$ cat src/rtl/disp_pkg.sv
// Shared definitions for the threshold display: segment codes,
// the default digit count and the converter state encoding.
package disp_pkg;

    localparam int DEF_NUM_DIGITS = 4;

    // Active-low segment patterns, bit order {g,f,e,d,c,b,a}
    localparam logic [6:0] SEG_0     = 7'h40;
    localparam logic [6:0] SEG_1     = 7'h79;
    localparam logic [6:0] SEG_2     = 7'h24;
    localparam logic [6:0] SEG_3     = 7'h30;
    localparam logic [6:0] SEG_4     = 7'h19;
    localparam logic [6:0] SEG_5     = 7'h12;
    localparam logic [6:0] SEG_6     = 7'h02;
    localparam logic [6:0] SEG_7     = 7'h78;
    localparam logic [6:0] SEG_8     = 7'h00;
    localparam logic [6:0] SEG_9     = 7'h10;
    localparam logic [6:0] SEG_BLANK = 7'h7F;

    typedef enum logic [1:0] {
        ST_IDLE  = 2'd0,
        ST_LOAD  = 2'd1,
        ST_SHIFT = 2'd2,
        ST_DONE  = 2'd3
    } conv_state_t;

    // Decimal nibble to segment pattern; non-decimal nibbles go dark
    function automatic logic [6:0] seg_encode(input logic [3:0] digit);
        logic [6:0] seg;
        case (digit)
            4'd0:    seg = SEG_0;
            4'd1:    seg = SEG_1;
            4'd2:    seg = SEG_2;
            4'd3:    seg = SEG_3;
            4'd4:    seg = SEG_4;
            4'd5:    seg = SEG_5;
            4'd6:    seg = SEG_6;
            4'd7:    seg = SEG_7;
            4'd8:    seg = SEG_8;
            4'd9:    seg = SEG_9;
            default: seg = SEG_BLANK;
        endcase
        return seg;
    endfunction

endpackage

$ cat src/rtl/bin2bcd_dd.sv
// Sequential double-dabble binary-to-BCD converter.
// One add-3/shift iteration per clock; o_bcd only changes when a
// conversion fully completes, so an aborted run never leaks out.
// o_busy covers LOAD and SHIFT; o_done is high for the DONE cycle.
module bin2bcd_dd
    import disp_pkg::*;
#(
    parameter int THRESH_W   = 12,
    parameter int NUM_DIGITS = DEF_NUM_DIGITS
) (
    input  logic                    i_clk,
    input  logic                    i_rst,
    input  logic                    i_start,
    input  logic [THRESH_W-1:0]     i_bin,
    output logic [4*NUM_DIGITS-1:0] o_bcd,
    output logic                    o_busy,
    output logic                    o_done
);

    localparam int BCD_W  = 4 * NUM_DIGITS;
    localparam int ITER_W = (THRESH_W > 1) ? $clog2(THRESH_W) : 1;

    conv_state_t          state, state_nxt;
    logic [THRESH_W-1:0]  sh;
    logic [BCD_W-1:0]     scr;
    logic [BCD_W-1:0]     scr_adj;
    logic [ITER_W-1:0]    iter;
    logic                 last_iter;

    assign last_iter = (iter == ITER_W'(THRESH_W - 1));

    // State register
    always_ff @(posedge i_clk or posedge i_rst) begin
        if (i_rst) state <= ST_IDLE;
        else       state <= state_nxt;
    end

    // Next-state and status outputs
    always_comb begin
        state_nxt = state;
        o_busy    = 1'b0;
        o_done    = 1'b0;
        case (state)
            ST_IDLE:  if (i_start) state_nxt = ST_LOAD;
            ST_LOAD: begin
                o_busy    = 1'b1;
                state_nxt = ST_SHIFT;
            end
            ST_SHIFT: begin
                o_busy = 1'b1;
                if (last_iter) state_nxt = ST_DONE;
            end
            ST_DONE: begin
                o_done    = 1'b1;
                state_nxt = ST_IDLE;
            end
            default:  state_nxt = ST_IDLE;
        endcase
    end

    // Add-3 correction on every nibble that would overflow past 9 when doubled
    always_comb begin
        scr_adj = scr;
        for (int d = 0; d < NUM_DIGITS; d++) begin
            if (scr[4*d +: 4] >= 4'd5) scr_adj[4*d +: 4] = scr[4*d +: 4] + 4'd3;
        end
    end

    // Shift datapath and result register
    always_ff @(posedge i_clk or posedge i_rst) begin
        if (i_rst) begin
            sh    <= '0;
            scr   <= '0;
            iter  <= '0;
            o_bcd <= '0;
        end else begin
            case (state)
                ST_LOAD: begin
                    sh   <= i_bin;
                    scr  <= '0;
                    iter <= '0;
                end
                ST_SHIFT: begin
                    scr  <= {scr_adj[BCD_W-2:0], sh[THRESH_W-1]};
                    sh   <= {sh[THRESH_W-2:0], 1'b0};
                    iter <= iter + 1'b1;
                end
                ST_DONE:  o_bcd <= scr;
                default: ;
            endcase
        end
    end

endmodule

$ cat src/rtl/sobel_thresh_display.sv
// Threshold readout on a 4-digit common-anode seven-segment display.
// Watches i_value, converts it to BCD whenever it differs from the last
// converted value, and scans the digits one at a time.
// Optional build macro DISP_LZ_BLANK_EN: blank leading zero digits
// (the ones digit always stays lit). Anode scanning is unaffected.
// NUM_DIGITS must satisfy 10^NUM_DIGITS > 2^THRESH_W.
module sobel_thresh_display
    import disp_pkg::*;
#(
    parameter int THRESH_W    = 12,
    parameter int NUM_DIGITS  = DEF_NUM_DIGITS,
    parameter int REFRESH_DIV = 100_000
) (
    input  logic                    i_clk,
    input  logic                    i_rst,
    input  logic [THRESH_W-1:0]     i_value,
    output logic [4*NUM_DIGITS-1:0] o_bcd,
    output logic                    o_busy,
    output logic [NUM_DIGITS-1:0]   o_an,
    output logic [6:0]              o_seg
);

    localparam int SCAN_W = (REFRESH_DIV > 1) ? $clog2(REFRESH_DIV) : 1;
    localparam int IDX_W  = (NUM_DIGITS > 1) ? $clog2(NUM_DIGITS) : 1;

    logic [THRESH_W-1:0]   last_val;
    logic                  start;
    logic                  conv_busy;
    logic                  conv_done;
    logic [SCAN_W-1:0]     scan_cnt;
    logic [IDX_W-1:0]      idx;
    logic [NUM_DIGITS-1:0] lz;
    logic [3:0]            cur_digit;
    logic                  cur_blank;

    // Busy spans the whole conversion including the result-commit cycle,
    // so a new start is only considered once the converter is back in IDLE.
    assign o_busy = conv_busy | conv_done;
    assign start  = !o_busy && (i_value != last_val);

    // Latch the value being converted; the converter loads it the next cycle,
    // so later input changes cannot corrupt the run in progress.
    always_ff @(posedge i_clk or posedge i_rst) begin
        if (i_rst)      last_val <= '0;
        else if (start) last_val <= i_value;
    end

    bin2bcd_dd #(
        .THRESH_W   (THRESH_W),
        .NUM_DIGITS (NUM_DIGITS)
    ) u_conv (
        .i_clk   (i_clk),
        .i_rst   (i_rst),
        .i_start (start),
        .i_bin   (last_val),
        .o_bcd   (o_bcd),
        .o_busy  (conv_busy),
        .o_done  (conv_done)
    );

    // Refresh prescaler and digit index
    always_ff @(posedge i_clk or posedge i_rst) begin
        if (i_rst) begin
            scan_cnt <= '0;
            idx      <= '0;
        end else if (scan_cnt == SCAN_W'(REFRESH_DIV - 1)) begin
            scan_cnt <= '0;
            idx      <= (idx == IDX_W'(NUM_DIGITS - 1)) ? '0 : idx + 1'b1;
        end else begin
            scan_cnt <= scan_cnt + 1'b1;
        end
    end

    // Leading-zero mask, walked from the most-significant digit downward
    always_comb begin
        logic run;
        lz  = '0;
        run = 1'b1;
`ifdef DISP_LZ_BLANK_EN
        for (int d = NUM_DIGITS - 1; d >= 1; d--) begin
            run   = run && (o_bcd[4*d +: 4] == 4'd0);
            lz[d] = run;
        end
`else
        run = 1'b0;
`endif
    end

    // Select the nibble and blank flag for the digit being scanned
    always_comb begin
        cur_digit = '0;
        cur_blank = 1'b0;
        for (int d = 0; d < NUM_DIGITS; d++) begin
            if (idx == IDX_W'(d)) begin
                cur_digit = o_bcd[4*d +: 4];
                cur_blank = lz[d];
            end
        end
    end

    // Anode and segment outputs share one register stage so they switch together
    always_ff @(posedge i_clk or posedge i_rst) begin
        if (i_rst) begin
            o_an  <= '1;
            o_seg <= SEG_BLANK;
        end else begin
            o_an  <= ~(NUM_DIGITS'(1) << idx);
            o_seg <= cur_blank ? SEG_BLANK : seg_encode(cur_digit);
        end
    end

endmodule

$ cat config.mk
export PLATFORM = asap7
export DESIGN_NAME = sobel_thresh_display
export DESIGN_NICKNAME = d
export VERILOG_FILES = /design/src/rtl/disp_pkg.sv /design/src/rtl/bin2bcd_dd.sv /design/src/rtl/sobel_thresh_display.sv
export SDC_FILE = /design/constraint.sdc
export NUM_CORES = 1
export LEC_CHECK = 0
export BUFFER_PORTS_ARGS = -buffer_cell BUFx4_ASAP7_75t_R
export CAP_MARGIN = 20
export CORE_ASPECT_RATIO = 1.2
export CORE_MARGIN = 1
export CORE_UTILIZATION = 55
export CORNER = TC
export DETAILED_ROUTE_END_ITERATION = 16
export PLACE_DENSITY_LB_ADDON = 0.05
export SYNTH_ARGS = -nofsm -noshare
export SYNTH_HDL_FRONTEND = slang
export SYNTH_SLANG_ARGS = --single-unit
$ cat constraint.sdc
# times in ps, capacitances in fF
create_clock -name i_clk -period 730 [get_ports i_clk]
set_input_delay 36.5 -clock i_clk [delete_from_list [all_inputs] [get_ports i_clk]]
set_output_delay 36.5 -clock i_clk [all_outputs]
set_load 5 [all_outputs]
* Yosys cells after proc, flatten, opt, wreduce, memory -nomap -nowiden
Memory sizes are Yosys's and may differ from the RTL's. A register that Yosys moved wholly into a read port is not among the register bits.
Cells that the tools add are included.
** Storage, ports and cells
- Bits in registers :: 85
- Bits in read-only memories :: 112
- Output and inout bits :: 28
- Word-level logic and storage cells :: 60
- Memories kept :: 1
** Operators by class
- $add $sub $neg :: 7
- $lt $le $gt $ge :: 4
- Eq/ne operators :: 11
- Shift-type cells :: 1
- Multiplexer cells :: 18
- Bitwise gates (word level) :: 2
- Reductions and logical operators :: 7
** Memory list
- (no name shown) :: words 16, bits a word 7, read ports 1, clocked after Yosys merged registers in 1, write ports 0, line disp_pkg.sv:30 : case (digit)
** Operators by type and width (number)
- 16-bit case mux with 2 select lines :: 1
- 4-bit two-way mux :: 7
- 12-bit case mux with 2 select lines :: 1
- 17-bit by 1-bit adder with 17-bit output (second input constant) :: 1
- 17-bit equality test (second input constant) :: 1
- 17-bit two-way mux :: 1
- 4-bit by 3-bit greater-or-equal comparator with 1-bit output (second input constant) :: 4
- 4-bit by 2-bit adder with 4-bit output (second input constant) :: 3
- 12-bit inequality test :: 1
- 2-bit equality test (second input constant) :: 4
- 2-bit case mux with 4 select lines :: 1
- 4-bit case mux with 2 select lines :: 1
- 2-bit two-way mux :: 3
- 4-bit by 1-bit adder with 4-bit output (second input constant) :: 1
- 2-bit by 1-bit equality test with 1-bit output (second input constant) :: 2
- 4-bit equality test (second input constant) :: 1
- 2-bit logical NOT :: 2
- 4-bit inverter :: 1
- 1-bit by 2-bit left shift with 4-bit output (first input constant) :: 1
- 3-bit by 2-bit adder with 3-bit output (second input constant) :: 1
- 3-bit two-way mux :: 1
- 2-bit by 1-bit adder with 2-bit output (second input constant) :: 1
- 1-bit two-way mux :: 2
- 2-bit by 1-bit inequality test with 1-bit output (second input constant) :: 1
- other kinds (7) :: 7

* Depth between registers and ports, before layout
Gate-level depths: netlist of run 1.
- Depth in word-level cells :: 8
- Depth in mapped cells :: 7
- Depth with buffers taken out :: 6

* Cells and area by module
A second synthesis of run 1 with hierarchy kept.
** Unflattened totals
- Cell total of the unflattened synthesis :: 511
- Area total of the unflattened synthesis :: 73.337 um^2
** Modules (own cells, without submodules)
- bin2bcd_dd :: times used 1, cells an instance 294, area each 40.941 um^2, seq. area each 18.954 um^2
- sobel_thresh_display :: times used 1, cells an instance 217, area each 32.397 um^2, seq. area each 15.921 um^2

* Least setup slack after synthesis of run 1
No wires, ideal clock.
- Path type :: register to register
- Start point :: register scan_cnt[0]
- End point :: register scan_cnt[16]
- Setup time :: 18.5 ps
- Arrival time :: 282.7 ps
- Path slack :: 428.8 ps
- Cell stages (with the launch flop) :: 8
- Cells stage by stage :: DFFASRHQNx1 OR5x1 BUFx3 OR4x1 BUFx6f OR4x1 XNOR2x1 AND2x4
** On the way
- Longest elaborated chain between the ends :: 2
- Elaborated cells on any way between the ends :: 3
- Classes of those cells :: add/sub: 1; eq/ne: 1; mux: 1
** RTL lines
- from (decl) :: line sobel_thresh_display.sv:30 : logic [SCAN_W-1:0] scan_cnt;
- from (signal assigned) :: line sobel_thresh_display.sv:70 : scan_cnt <= scan_cnt + 1'b1;
- 17-bit by 1-bit adder with 17-bit output / 17-bit equality test (equally long branches) :: line sobel_thresh_display.sv:70, sobel_thresh_display.sv:66
- 17-bit two-way mux * :: line sobel_thresh_display.sv:66 : end else if (scan_cnt == SCAN_W'(REFRESH_DIV - 1)) begin
Mark *: on every way between the ends. The rest lies on a longest branch, timed or not.
A chain may end at the register's enable or synchronous reset.

* Final worst setup path of run 1
- Start point :: register u_conv.state[0]
- End point :: register u_conv.iter[0]
** On the way
- Longest elaborated chain between the ends :: 2
- Elaborated cells on any way between the ends :: 4
- Classes of those cells :: eq/ne: 2; mux: 1; reduce/logical: 1
** RTL lines
- from (decl) :: line bin2bcd_dd.sv:23 : conv_state_t state, state_nxt;
- from (signal assigned) :: line bin2bcd_dd.sv:35 : else state <= state_nxt;
- 2-bit equality test / 2-bit by 1-bit equality test with 1-bit output (equally long branches) :: line bin2bcd_dd.sv:77 : case (state)
- 4-bit case mux with 2 select lines / 2-bit nonzero test (equally long branches)
- to (signal assigned) :: line bin2bcd_dd.sv:86 : iter <= iter + 1'b1;
- to (decl) :: line bin2bcd_dd.sv:27 : logic [ITER_W-1:0] iter;
Several ways; a longest one is shown, not always the timed one.

==> results by group, run 1 <==
Status
  – Status: finished clean

Yosys
  – Largest area contributor in the netlist: DFFASRHQNx1
  – Library cells used by synthesis: 31
  – Ys Warns: 1
  – Synth top area cells: DFFASRHQNx1, NAND2x1, OA21x2, XOR2x2, OA211x2
  – Simple-gate area share of the yosys netlist: 0.180
  – Syn_area_per_cell: 0.151 sq um
  – Adder-cell share of the synthesized area: 0
  – Top-area cell type share of the netlist area: 0.493
  – Synth Instances: 468
  – #FFs+latches synth: 92
  – Fraction of synthesized cell area in xor and xnor cells: 0.0592
  – Largest family of logic cells by synthesized area: compound AO/OA/AOI/OAI gates
  – Compound-Gate Fraction of Synth Area: 0.199
  – Register area share after synthesis: 0.493
  – Mapped Area: 70.7 sq um

Clock network
  – CTS Buf Count: 9
  – Bufs on Longest Clock Path: 2
  – Htree depth: 3
  – Clk root buf: BUFx4
  – Worst-Skew Late Latency: 66 ps
  – TritonCTS clock tree: built
  – CTS Sinks: 92
  – Clk pin slew, worst setup/hold paths: 30 ps

Final layout
  – Ant. Diodes: 0
  – Area of the multi-input gates: 31.0 sq um
  – Final net count: 604
  – Area grow syn2layout: 15.4%
  – Design area: 81.6 sq um
  – Filler Cells Inserted: 680
  – Layout cell share with drive strength beyond 1: 0.287
  – Final Core Density: 0.651
  – Sequential Area: 34.9 sq um

Setup path
  – Worst EP required: 778 ps
  – FF-to-FF path depth: 6
  – CP Capture Type: flop
  – Worst Setup SP: u_conv.state[0]
  – Maximum fanout along the worst path: 25
  – Setup crit end: u_conv.iter[0]
  – Worst r2r dst: u_conv.iter[0]
  – Crit start category: flop
  – CP Class: flop to flop
  – Reg-to-Reg Start: u_conv.state[0]
  – Worst EP arrival: 513 ps
  – Reg2reg setup slack: 265 ps

Routing
  – DRC viols: 0
  – Vias per inst: 6.48
  – First-pass detailed-route iteration total: 3
  – DR WL/cell: 1.68 microns
  – Drt initial violations: 75
  – Routed vias: 4436
  – Routed Antenna Nets: 0
  – Routed WL: 1.15 mm

Run
  – # Max-Cap Violations: 0

Power
  – Power per cell area: 8850 mW/mm^2
  – Maximum vdd drop: 2920 uV
  – Pwr Total: 0.723 mW
  – Leakage power: 53.7 nW

Timing
  – RSZ-0062 raised after global routing: no
  – Max Slew Vio Count: 0
  – Rel. slew slack: 0.304
  – Fin crit period: 465 ps
  – Final hold vios: 0
  – # setup viols final: 0
  – Max Clock Skew: 4.86 ps
  – FMAX: 2150 MHz
  – Period utilisation layout: 0.637
  – Worst slew pin tran: 223 ps
  – Final setup TNS: 0 ps

Die
  – Initial core utilization: 0.564
  – Core Area: 125 sq um
  – Die Span X: 12.3 microns
  – Die area: 178 sq um
  – Die boundary height: 14.4 microns
  – Site Rows: 45
  – Io pins: 42

Hold path
  – Hold WC Path Type: input pin to asynchronous set/reset pin

Global routing
  – Vias in the first global route: 4213
  – Largest net degree at the start of global routing: 59
  – First-pass GRT wire length: 1.92 mm
  – Grt total ovfl: 0
  – GRT Overall Usage: 0.0822

Place
  – GP Congestion: 0.548
  – DP Area: 79.1 sq um
  – Dpl hpwl: 845 microns
  – Port Buf Inserts: 41
-- routing by layer --
layer,up-vias,GRT usage,wire length (microns)
M1,1717,-,-
M2,2526,0.169,398
M3,170,0.182,651
M4,23,0.0188,74
M5,0,0.0283,27
M6,0,0,0
M7,-,0,0
-- final cells by class --
type,instances,share of cell area
Timing Repair Buffer,55,0.0641
Tap cell,90,0.0322
Clock inverter,6,0.00679
Clock buffer,10,0.0138
Tie cell,92,0.0493
Inverter,49,0.0268
Sequential cell,92,0.427
Multi-Input combinational cell,291,0.380
-- worst min path at each step --
stage | startpoint | to | slack (ps) | cells past startpoint
floorplan | i_value[0] | last_val[0] | 47 | 1
global placement | u_conv.sh[7] | u_conv.sh[7] | 56 | 1
detailed placement | u_conv.sh[10] | u_conv.sh[10] | 57 | 1
CTS | i_rst | scan_cnt[4] | 12 | 2
global route | i_value[3] | last_val[3] | 10 | 3
finish | i_rst | scan_cnt[3] | 11 | 2
-- kinds of logic after synthesis --
logic type      Yosys count
xor+xnor                 26
compound gates          123
other cells               1
flops                    92
buf+inv                  84
simple gates            142
-- what timing repair did --
action / 4_1_cts / 5_1_grt
resized for setup: 0 / 0
hold buffers: 12 / 0
setup buffers: 0 / 0
hold endpoints to repair: 12 / 0
-- sequential cells by signal, indices dropped and copies added (netlist names) --
signal / cells
u_conv.o_bcd: 16
o_seg: 7
scan_cnt: 17
o_an: 4
last_val: 12
u_conv.state: 2
u_conv.sh: 12
u_conv.scr: 16
idx: 2
u_conv.iter: 4
-- synth_stat cells --
| library cell | instances |
|---|---|
| AND2x2 | 9 |
| AND2x4 | 1 |
| AND3x1 | 11 |
| AND4x1 | 8 |
| AO21x1 | 24 |
| AO221x1 | 2 |
| AO22x1 | 9 |
| AO31x2 | 1 |
| AO32x1 | 1 |
| AOI21x1 | 8 |
| BUFx2 | 33 |
| BUFx3 | 1 |
| BUFx6f | 1 |
| DFFASRHQNx1 | 92 |
| INVx1 | 48 |
| INVx2 | 1 |
| NAND2x1 | 58 |
| NOR2x1 | 18 |
| OA211x2 | 23 |
| OA21x2 | 28 |
| OA222x2 | 1 |
| OAI21x1 | 10 |
| OAI22x1 | 16 |
| OR2x2 | 10 |
| OR3x1 | 19 |
| OR4x1 | 7 |
| OR5x1 | 1 |
| TIEHIx1 | 1 |
| XNOR2x1 | 1 |
| XNOR2x2 | 8 |
| XOR2x2 | 17 |
-- metrics by stage --
stage | setup slack, ps | hold WS [ps] | cells
finish | 265 | 10.7 | 685
global route | 251 | 10.1 | 685
CTS | 271 | 12.2 | 685
detailed placement | 274 | 57.3 | 657
global placement | 284 | 56.4 | 657
floorplan | 325 | 47.2 | 559
-- power breakdown --
part / internal, mW / switching [mW]
clock network: 0.0324 / 0.0534
logic: 0.176 / 0.184
registers: 0.211 / 0.0659
-- worst max-delay path: stages (launching register included) --
cell	delay (ps)
DFFASRHQNx1	137
INVx1	107
AND2x2	59
NOR2x1	62
INVx2	41
NOR2x1	17
AO21x1	18
-- placed cells by master (no fill, tap or decap), types with 2 or more instances in the layout --
| cell type | count |
|---|---|
| DFFASRHQNx1 | 92 |
| TIEHIx1 | 92 |
| NAND2x1 | 58 |
| BUFx4 | 50 |
| INVx1 | 47 |
| OA21x2 | 28 |
| AO21x1 | 24 |
| OA211x2 | 23 |
| OR3x1 | 19 |
| NOR2x1 | 18 |
| XOR2x2 | 17 |
| OAI22x1 | 16 |
| BUFx2 | 12 |
| AND3x1 | 11 |
| OAI21x1 | 10 |
| OR2x2 | 10 |
| AND2x2 | 9 |
| AO22x1 | 9 |
| AOI21x1 | 8 |
| XNOR2x2 | 8 |
| AND4x1 | 8 |
| OR4x1 | 7 |
| INVx3 | 3 |
| INVx4 | 3 |
| AO221x1 | 2 |
| BUFx3 | 2 |
No activity file was read; power rests on OpenSTA's default activity.
==> inputs of run 2 (changes only) <==
==> constraint.sdc (replaced) <==
# times in ps, capacitances in fF
create_clock -name i_clk -period 480 [get_ports i_clk]
set_input_delay 24 -clock i_clk [delete_from_list [all_inputs] [get_ports i_clk]]
set_output_delay 24 -clock i_clk [all_outputs]
set_load 5 [all_outputs]
==> results by group, run 2 (synthesized netlist as in run 1, its figures left out) <==
Global routing
  – GRT Overall Usage: 0.0796 (-0.00251)
  – Vias in the first global route: 4073 (-3.3%)
  – First-pass GRT wire length: 1.87 mm (-2.6%)
  – Grt total ovfl: 0 (unchanged)
  – Largest net degree at the start of global routing: 72 (+22%)

Final layout
  – Most frequent cells in the layout: DFFASRHQNx1, TIEHIx1, NAND2x1, BUFx4, INVx1
  – Biggest register: scan_cnt
  – Ant. Diodes: 0 (unchanged)
  – Filler Cells Inserted: 699 (+2.8%)
  – Area grow syn2layout: 16.1%
  – Top Registers: scan_cnt x17, u_conv.o_bcd x16, u_conv.scr x16
  – Final Core Density: 0.655 (+0.00384)
  – Design area: 82.1 sq um (+0.59%)
  – Layout Cells excl Fill: 691 (+0.88%)
  – Max reg flops: 17 (unchanged)
  – Final net count: 611 (+1.2%)
  – Layout cell share with drive strength beyond 1: 0.295 (+0.00711)

Routing
  – M4 routed WL: 82 microns (+11%)
  – Routed vias: 4407 (-0.65%)
  – Drt initial violations: 115 (+53%)
  – First-pass detailed-route iteration total: 4 (+1)
  – Routed WL: 1.11 mm (-3.2%)
  – M3 routed WL: 605 microns (-7.1%)
  – DRC viols: 0 (unchanged)
  – DR WL/cell: 1.61 microns (-4.1%)
  – Vias per inst: 6.38 (-1.5%)
  – M2 WL: 398 microns (unchanged)
  – Routed Antenna Nets: 0 (unchanged)

Place
  – DP Area: 79.4 sq um (+0.44%)
  – Port Buf Inserts: 41 (unchanged)
  – Dpl hpwl: 810 microns (-4.1%)
  – GP Congestion: 0.517 (-5.6%)
  – Dpl cells: 661 (+0.61%)
  – Dpl ws: 143 ps (-131 ps)

Clock network
  – Clk root buf: BUFx4
  – Clk pin slew, worst setup/hold paths: 26 ps (-4 ps)
  – CTS Buf Count: 9 (unchanged)
  – Bufs on Longest Clock Path: 2 (unchanged)
  – Worst-Skew Late Latency: 64 ps (about the same)
  – Htree depth: 3 (unchanged)
  – TritonCTS clock tree: built
  – CTS Sinks: 92 (unchanged)

Setup path
  – CP Class: flop to flop
  – Worst EP arrival: 391 ps (-122 ps)
  – Cell mode on critical path: NOR2x1
  – Worst path slowest cell: DFFASRHQNx1
  – Crit start category: flop
  – Worst EP required: 527 ps (-251 ps)
  – Maximum fanout along the worst path: 16 (-36%)
  – CP Capture Type: flop
  – Largest stage delay, worst path: 95 ps (-42 ps)
  – Cell chain of the critical path: BUFx3 -> AND2x2 -> NOR2x1 -> INVx2 -> NOR2x1 -> AO21x1

Die
  – Die area: 178 sq um (unchanged)
  – Die boundary height: 14.4 microns (unchanged)
  – Die Span X: 12.3 microns (unchanged)
  – Site Rows: 45 (unchanged)
  – Core Area: 125 sq um (unchanged)
  – Io pins: 42 (unchanged)
  – Initial core utilization: 0.564 (unchanged)

Timing
  – Rel. slew slack: 0.291 (-0.0134)
  – RSZ-0062 raised after global routing: no
  – Final hold vios: 0 (unchanged)
  – Worst slew pin tran: 227 ps (+4.27 ps)
  – Hold_ws: 4.15 ps (-6.53 ps)
  – Max Slew Vio Count: 0 (unchanged)
  – Worst Setup Slack, final: 136 ps (-129 ps)
  – Final setup TNS: 0 ps (unchanged)
  – FMAX: 2910 MHz (+35%)
  – Fin crit period: 344 ps (-121 ps)
  – # setup viols final: 0 (unchanged)
  – Period utilisation layout: 0.717 (+0.0797)
  – Max Clock Skew: 4.60 ps (-0.266 ps)

Power
  – Pwr Total: 1.10 mW (+52%)
  – Power per cell area: 13400 mW/mm^2 (+51%)
  – Leakage power: 54.2 nW (+0.92%)
  – Maximum vdd drop: 5230 uV (+79%)

Hold path
  – Hold WC Path Type: input pin to flop

Run
  – # Max-Cap Violations: 0 (unchanged)

Status
  – Status: finished clean
==> run 2: cell types whose count changed in the layout (fill, tap and decap cells not counted) <==
cell	change
BUFx2	+6
BUFx3	+4
INVx8	-1
INVx4	-3
INVx3	-1
BUFx8	+1
==> run 2: worst max-delay path: cells and delay by family (launching register included) <==
| kind | cells | cell delay, ps |
|---|---|---|
| and+or+nand+nor | 3 | 120 |
| DFF | 1 | 95 |
| buffers and inverters | 2 | 89 |
| AOI/OAI and AO/OA | 1 | 18 |
==> run 2: layer usage <==
metal  GRT usage  part of all wire  up-vias
M4        0.0200             0.074       28
M7             0                 0        -
M2         0.168              0.36     2464
M1             -                 -     1729
M6             0                 0        0
M5        0.0264             0.024        2
M3         0.173              0.54      184
==> run 2: final cells by class <==
class                   instances  area (sq um)  share of cell area
repair buffers                 62          5.80              0.0707
inverters                      49          2.19              0.0266
well taps                      90          2.62              0.0320
flip-flops and latches         92          34.9               0.425
tie cells                      92          4.02              0.0490
clock inverters                 1        0.0729            0.000888
clock buffers                  14          1.52              0.0185
multi-input cells             291          31.0               0.377
==> run 2: power breakdown <==
group / switching [mW] / leakage (nW) / internal, mW
Combinational: 0.294 / 36.6 / 0.271
Sequential: 0.0863 / 15.7 / 0.322
Clock: 0.0701 / 1.90 / 0.0564
Total: 0.450 / 54.2 / 0.650
==> run 2: timing repair <==
item | in CTS | in global routing
setup buffers | 0 | 0
resized for setup | 0 | 0
hold buffers | 12 | 3
setup endpoints to repair | 0 | 0
hold endpoints to repair | 12 | 3
==> run 2: path summary, 6_finish.rpt <==
check,to,start,depth (start not counted),slack (ps)
min in group asynchronous,u_conv.scr[3],i_rst,2,12
worst max register to register,u_conv.iter[0],u_conv.state[0],6,136
worst min register to register,u_conv.sh[5],u_conv.sh[5],1,55
max in group asynchronous,u_conv.o_bcd[6],i_rst,3,357
worst min-delay path,last_val[2],i_value[2],3,4
worst max-delay path,u_conv.iter[0],u_conv.state[0],6,136
==> inputs of run 3 (changes only) <==
==> constraint.sdc (replaced) <==
# times in ps, capacitances in fF
create_clock -name i_clk -period 350 [get_ports i_clk]
set_input_delay 17.5 -clock i_clk [delete_from_list [all_inputs] [get_ports i_clk]]
set_output_delay 17.5 -clock i_clk [all_outputs]
set_load 5 [all_outputs]
==> results by group, run 3 (synthesized netlist as in run 1, its figures left out) <==
Timing
  – Max Slew Vio Count: 0 (unchanged)
  – Hold_ws: -0.639 ps (-4.79 ps)
  – FMAX: 3070 MHz
  – Final hold vios: 3 (+3)
  – Rel. slew slack: 0.375 (+0.0843)
  – Worst slew pin tran: 200 ps (-27.0 ps)
  – Final setup TNS: 0 ps (unchanged)
  – Max Clock Skew: 3.89 ps (-0.709 ps)
  – Period utilisation layout: 0.930
  – # setup viols final: 0 (unchanged)
  – RSZ-0062 raised after global routing: no
  – Fin crit period: 326 ps

Die
  – Die boundary height: 14.4 microns (unchanged)
  – Initial core utilization: 0.564 (unchanged)
  – Core Area: 125 sq um (unchanged)
  – Io pins: 42 (unchanged)
  – Die area: 178 sq um (unchanged)
  – Site Rows: 45 (unchanged)
  – Die Span X: 12.3 microns (unchanged)

Run
  – # Max-Cap Violations: 0 (unchanged)

Final layout
  – Biggest register: scan_cnt
  – Top Registers: scan_cnt x17, u_conv.o_bcd x16, u_conv.scr x16
  – Filler Cells Inserted: 682 (-2.4%)
  – Final net count: 625 (+2.3%)
  – Max reg flops: 17 (unchanged)
  – Layout Cells excl Fill: 705 (+2.0%)
  – Layout cell share with drive strength beyond 1: 0.311 (+0.0161)
  – Design area: 83.4 sq um (+1.6%)
  – Most frequent cells in the layout: DFFASRHQNx1, TIEHIx1, NAND2x1, BUFx4, INVx1
  – Area grow syn2layout: 18.0%
  – Ant. Diodes: 0 (unchanged)

Clock network
  – CTS-repair resized insts: 0 (unchanged)
  – CTS Buf Count: 9 (unchanged)
  – Post-CTS Hold Buffers: 24 (+12)
  – Clk root buf: BUFx4
  – Htree depth: 3 (unchanged)
  – # Post-CTS Setup Buffers: 0 (unchanged)
  – Clk pin slew, worst setup/hold paths: 25 ps (about the same)
  – TritonCTS clock tree: built
  – Bufs on Longest Clock Path: 2 (unchanged)
  – Worst-Skew Late Latency: 64 ps (about the same)
  – CTS Sinks: 92 (unchanged)

Status
  – Failing checks: negative hold slack
  – Status: finished with violations

Global routing
  – GRT Overall Usage: 0.0823 (+0.00268)
  – Vias in the first global route: 4279 (+5.1%)
  – First-pass GRT wire length: 1.94 mm (+4.1%)
  – Largest net degree at the start of global routing: 63 (-13%)
  – Grt total ovfl: 0 (unchanged)

Power
  – Maximum vdd drop: 6900 uV (+32%)
  – Leakage power: 56.1 nW (+3.4%)
  – Power per cell area: 18400 mW/mm^2 (+37%)

Place
  – Dpl cells: 666 (+0.76%)
  – DP Area: 79.8 sq um (+0.55%)
  – Dpl hpwl: 831 microns (+2.6%)
  – GP Congestion: 0.521 (+0.81%)
  – Port Buf Inserts: 41 (unchanged)

Setup path
  – Maximum fanout along the worst path: 19 (+3)
  – CP Capture Type: output pin
  – Worst EP required: 333 ps (-194 ps)
  – CP Class: flop to output pin
  – Crit start category: flop
  – Worst EP arrival: 308 ps (-83 ps)

Hold path
  – Hold WC Path Type: input pin to asynchronous set/reset pin

Routing
  – Routed WL: 1.14 mm (+2.2%)
  – DR WL/cell: 1.62 microns (+0.21%)
  – Routed vias: 4554 (+3.3%)
  – First-pass detailed-route iteration total: 4 (unchanged)
  – Drt initial violations: 117 (+1.7%)
  – Vias per inst: 6.46 (+1.3%)
  – DRC viols: 0 (unchanged)
  – Routed Antenna Nets: 0 (unchanged)
[run 3: changes by cell type in the layout (fill, tap and decap cells not counted)]
cell    previous run  this run
BUFx2             18        26
INVx3              2         1
BUFx10             1         2
BUFx3              6        11
BUFx8              1         2
[run 3: worst paths after layout]
| path | to | cells past startpoint | from | slack [ps] |
|---|---|---|---|---|
| worst min-delay path | u_conv.sh[7] | 2 | i_rst | -0.6 |
| worst min register to register | u_conv.sh[5] | 1 | u_conv.sh[5] | 56 |
| max in group asynchronous | scan_cnt[14] | 3 | i_rst | 247 |
| worst max-delay path | o_busy | 3 | u_conv.state[0] | 24 |
| worst max register to register | scan_cnt[16] | 5 | scan_cnt[0] | 51 |
| min in group i_clk | last_val[6] | 4 | i_value[6] | 16 |
[run 3: layout make-up]
cell class,instances,area (sq um),share of cell area
tie cells,92,4.02,0.0482
multi-input cells,291,31.0,0.371
well taps,90,2.62,0.0315
inverters,49,2.19,0.0262
repair buffers,76,6.90,0.0827
clock buffers,15,1.82,0.0218
flip-flops and latches,92,34.9,0.418
[run 3: through the flow]
| stage | worst slack (ps) | power [mW] | utilization | hold slack [ps] |
|---|---|---|---|---|
| 4_1_cts | 23.2 | 1.54 | 0.666 | 0.0868 |
| 2_1_floorplan | 48.8 | 1.23 | - | 28.2 |
| 5_1_grt | 11.2 | 1.59 | 0.666 | 0.879 |
| 6_report | 24.4 | 1.53 | 0.666 | -0.639 |
| 3_5_place_dp | 55.9 | 1.35 | 0.637 | 53.5 |
| 3_3_place_gp | 60.8 | 1.34 | 0.637 | 53.3 |
[run 3: per-layer routing]
metal,GRT usage,routed length [microns],vias up
M6,0,0,0
M4,0.0195,70,28
M3,0.176,615,172
M5,0.0258,27,0
M1,-,-,1757
M7,0,0,-
M2,0.179,426,2597
[run 3: worst max-delay path, cell delays in order, from the launching register on]
cell         delay, ps
DFFASRHQNx1        106
NAND2x1             36
BUFx3               52
BUFx4               47
[run 3: power by group]
| group | switching, mW | internal, mW |
|---|---|---|
| Sequential | 0.121 | 0.441 |
| Combinational | 0.404 | 0.376 |
| Clock | 0.0959 | 0.0948 |
| Total | 0.621 | 0.912 |
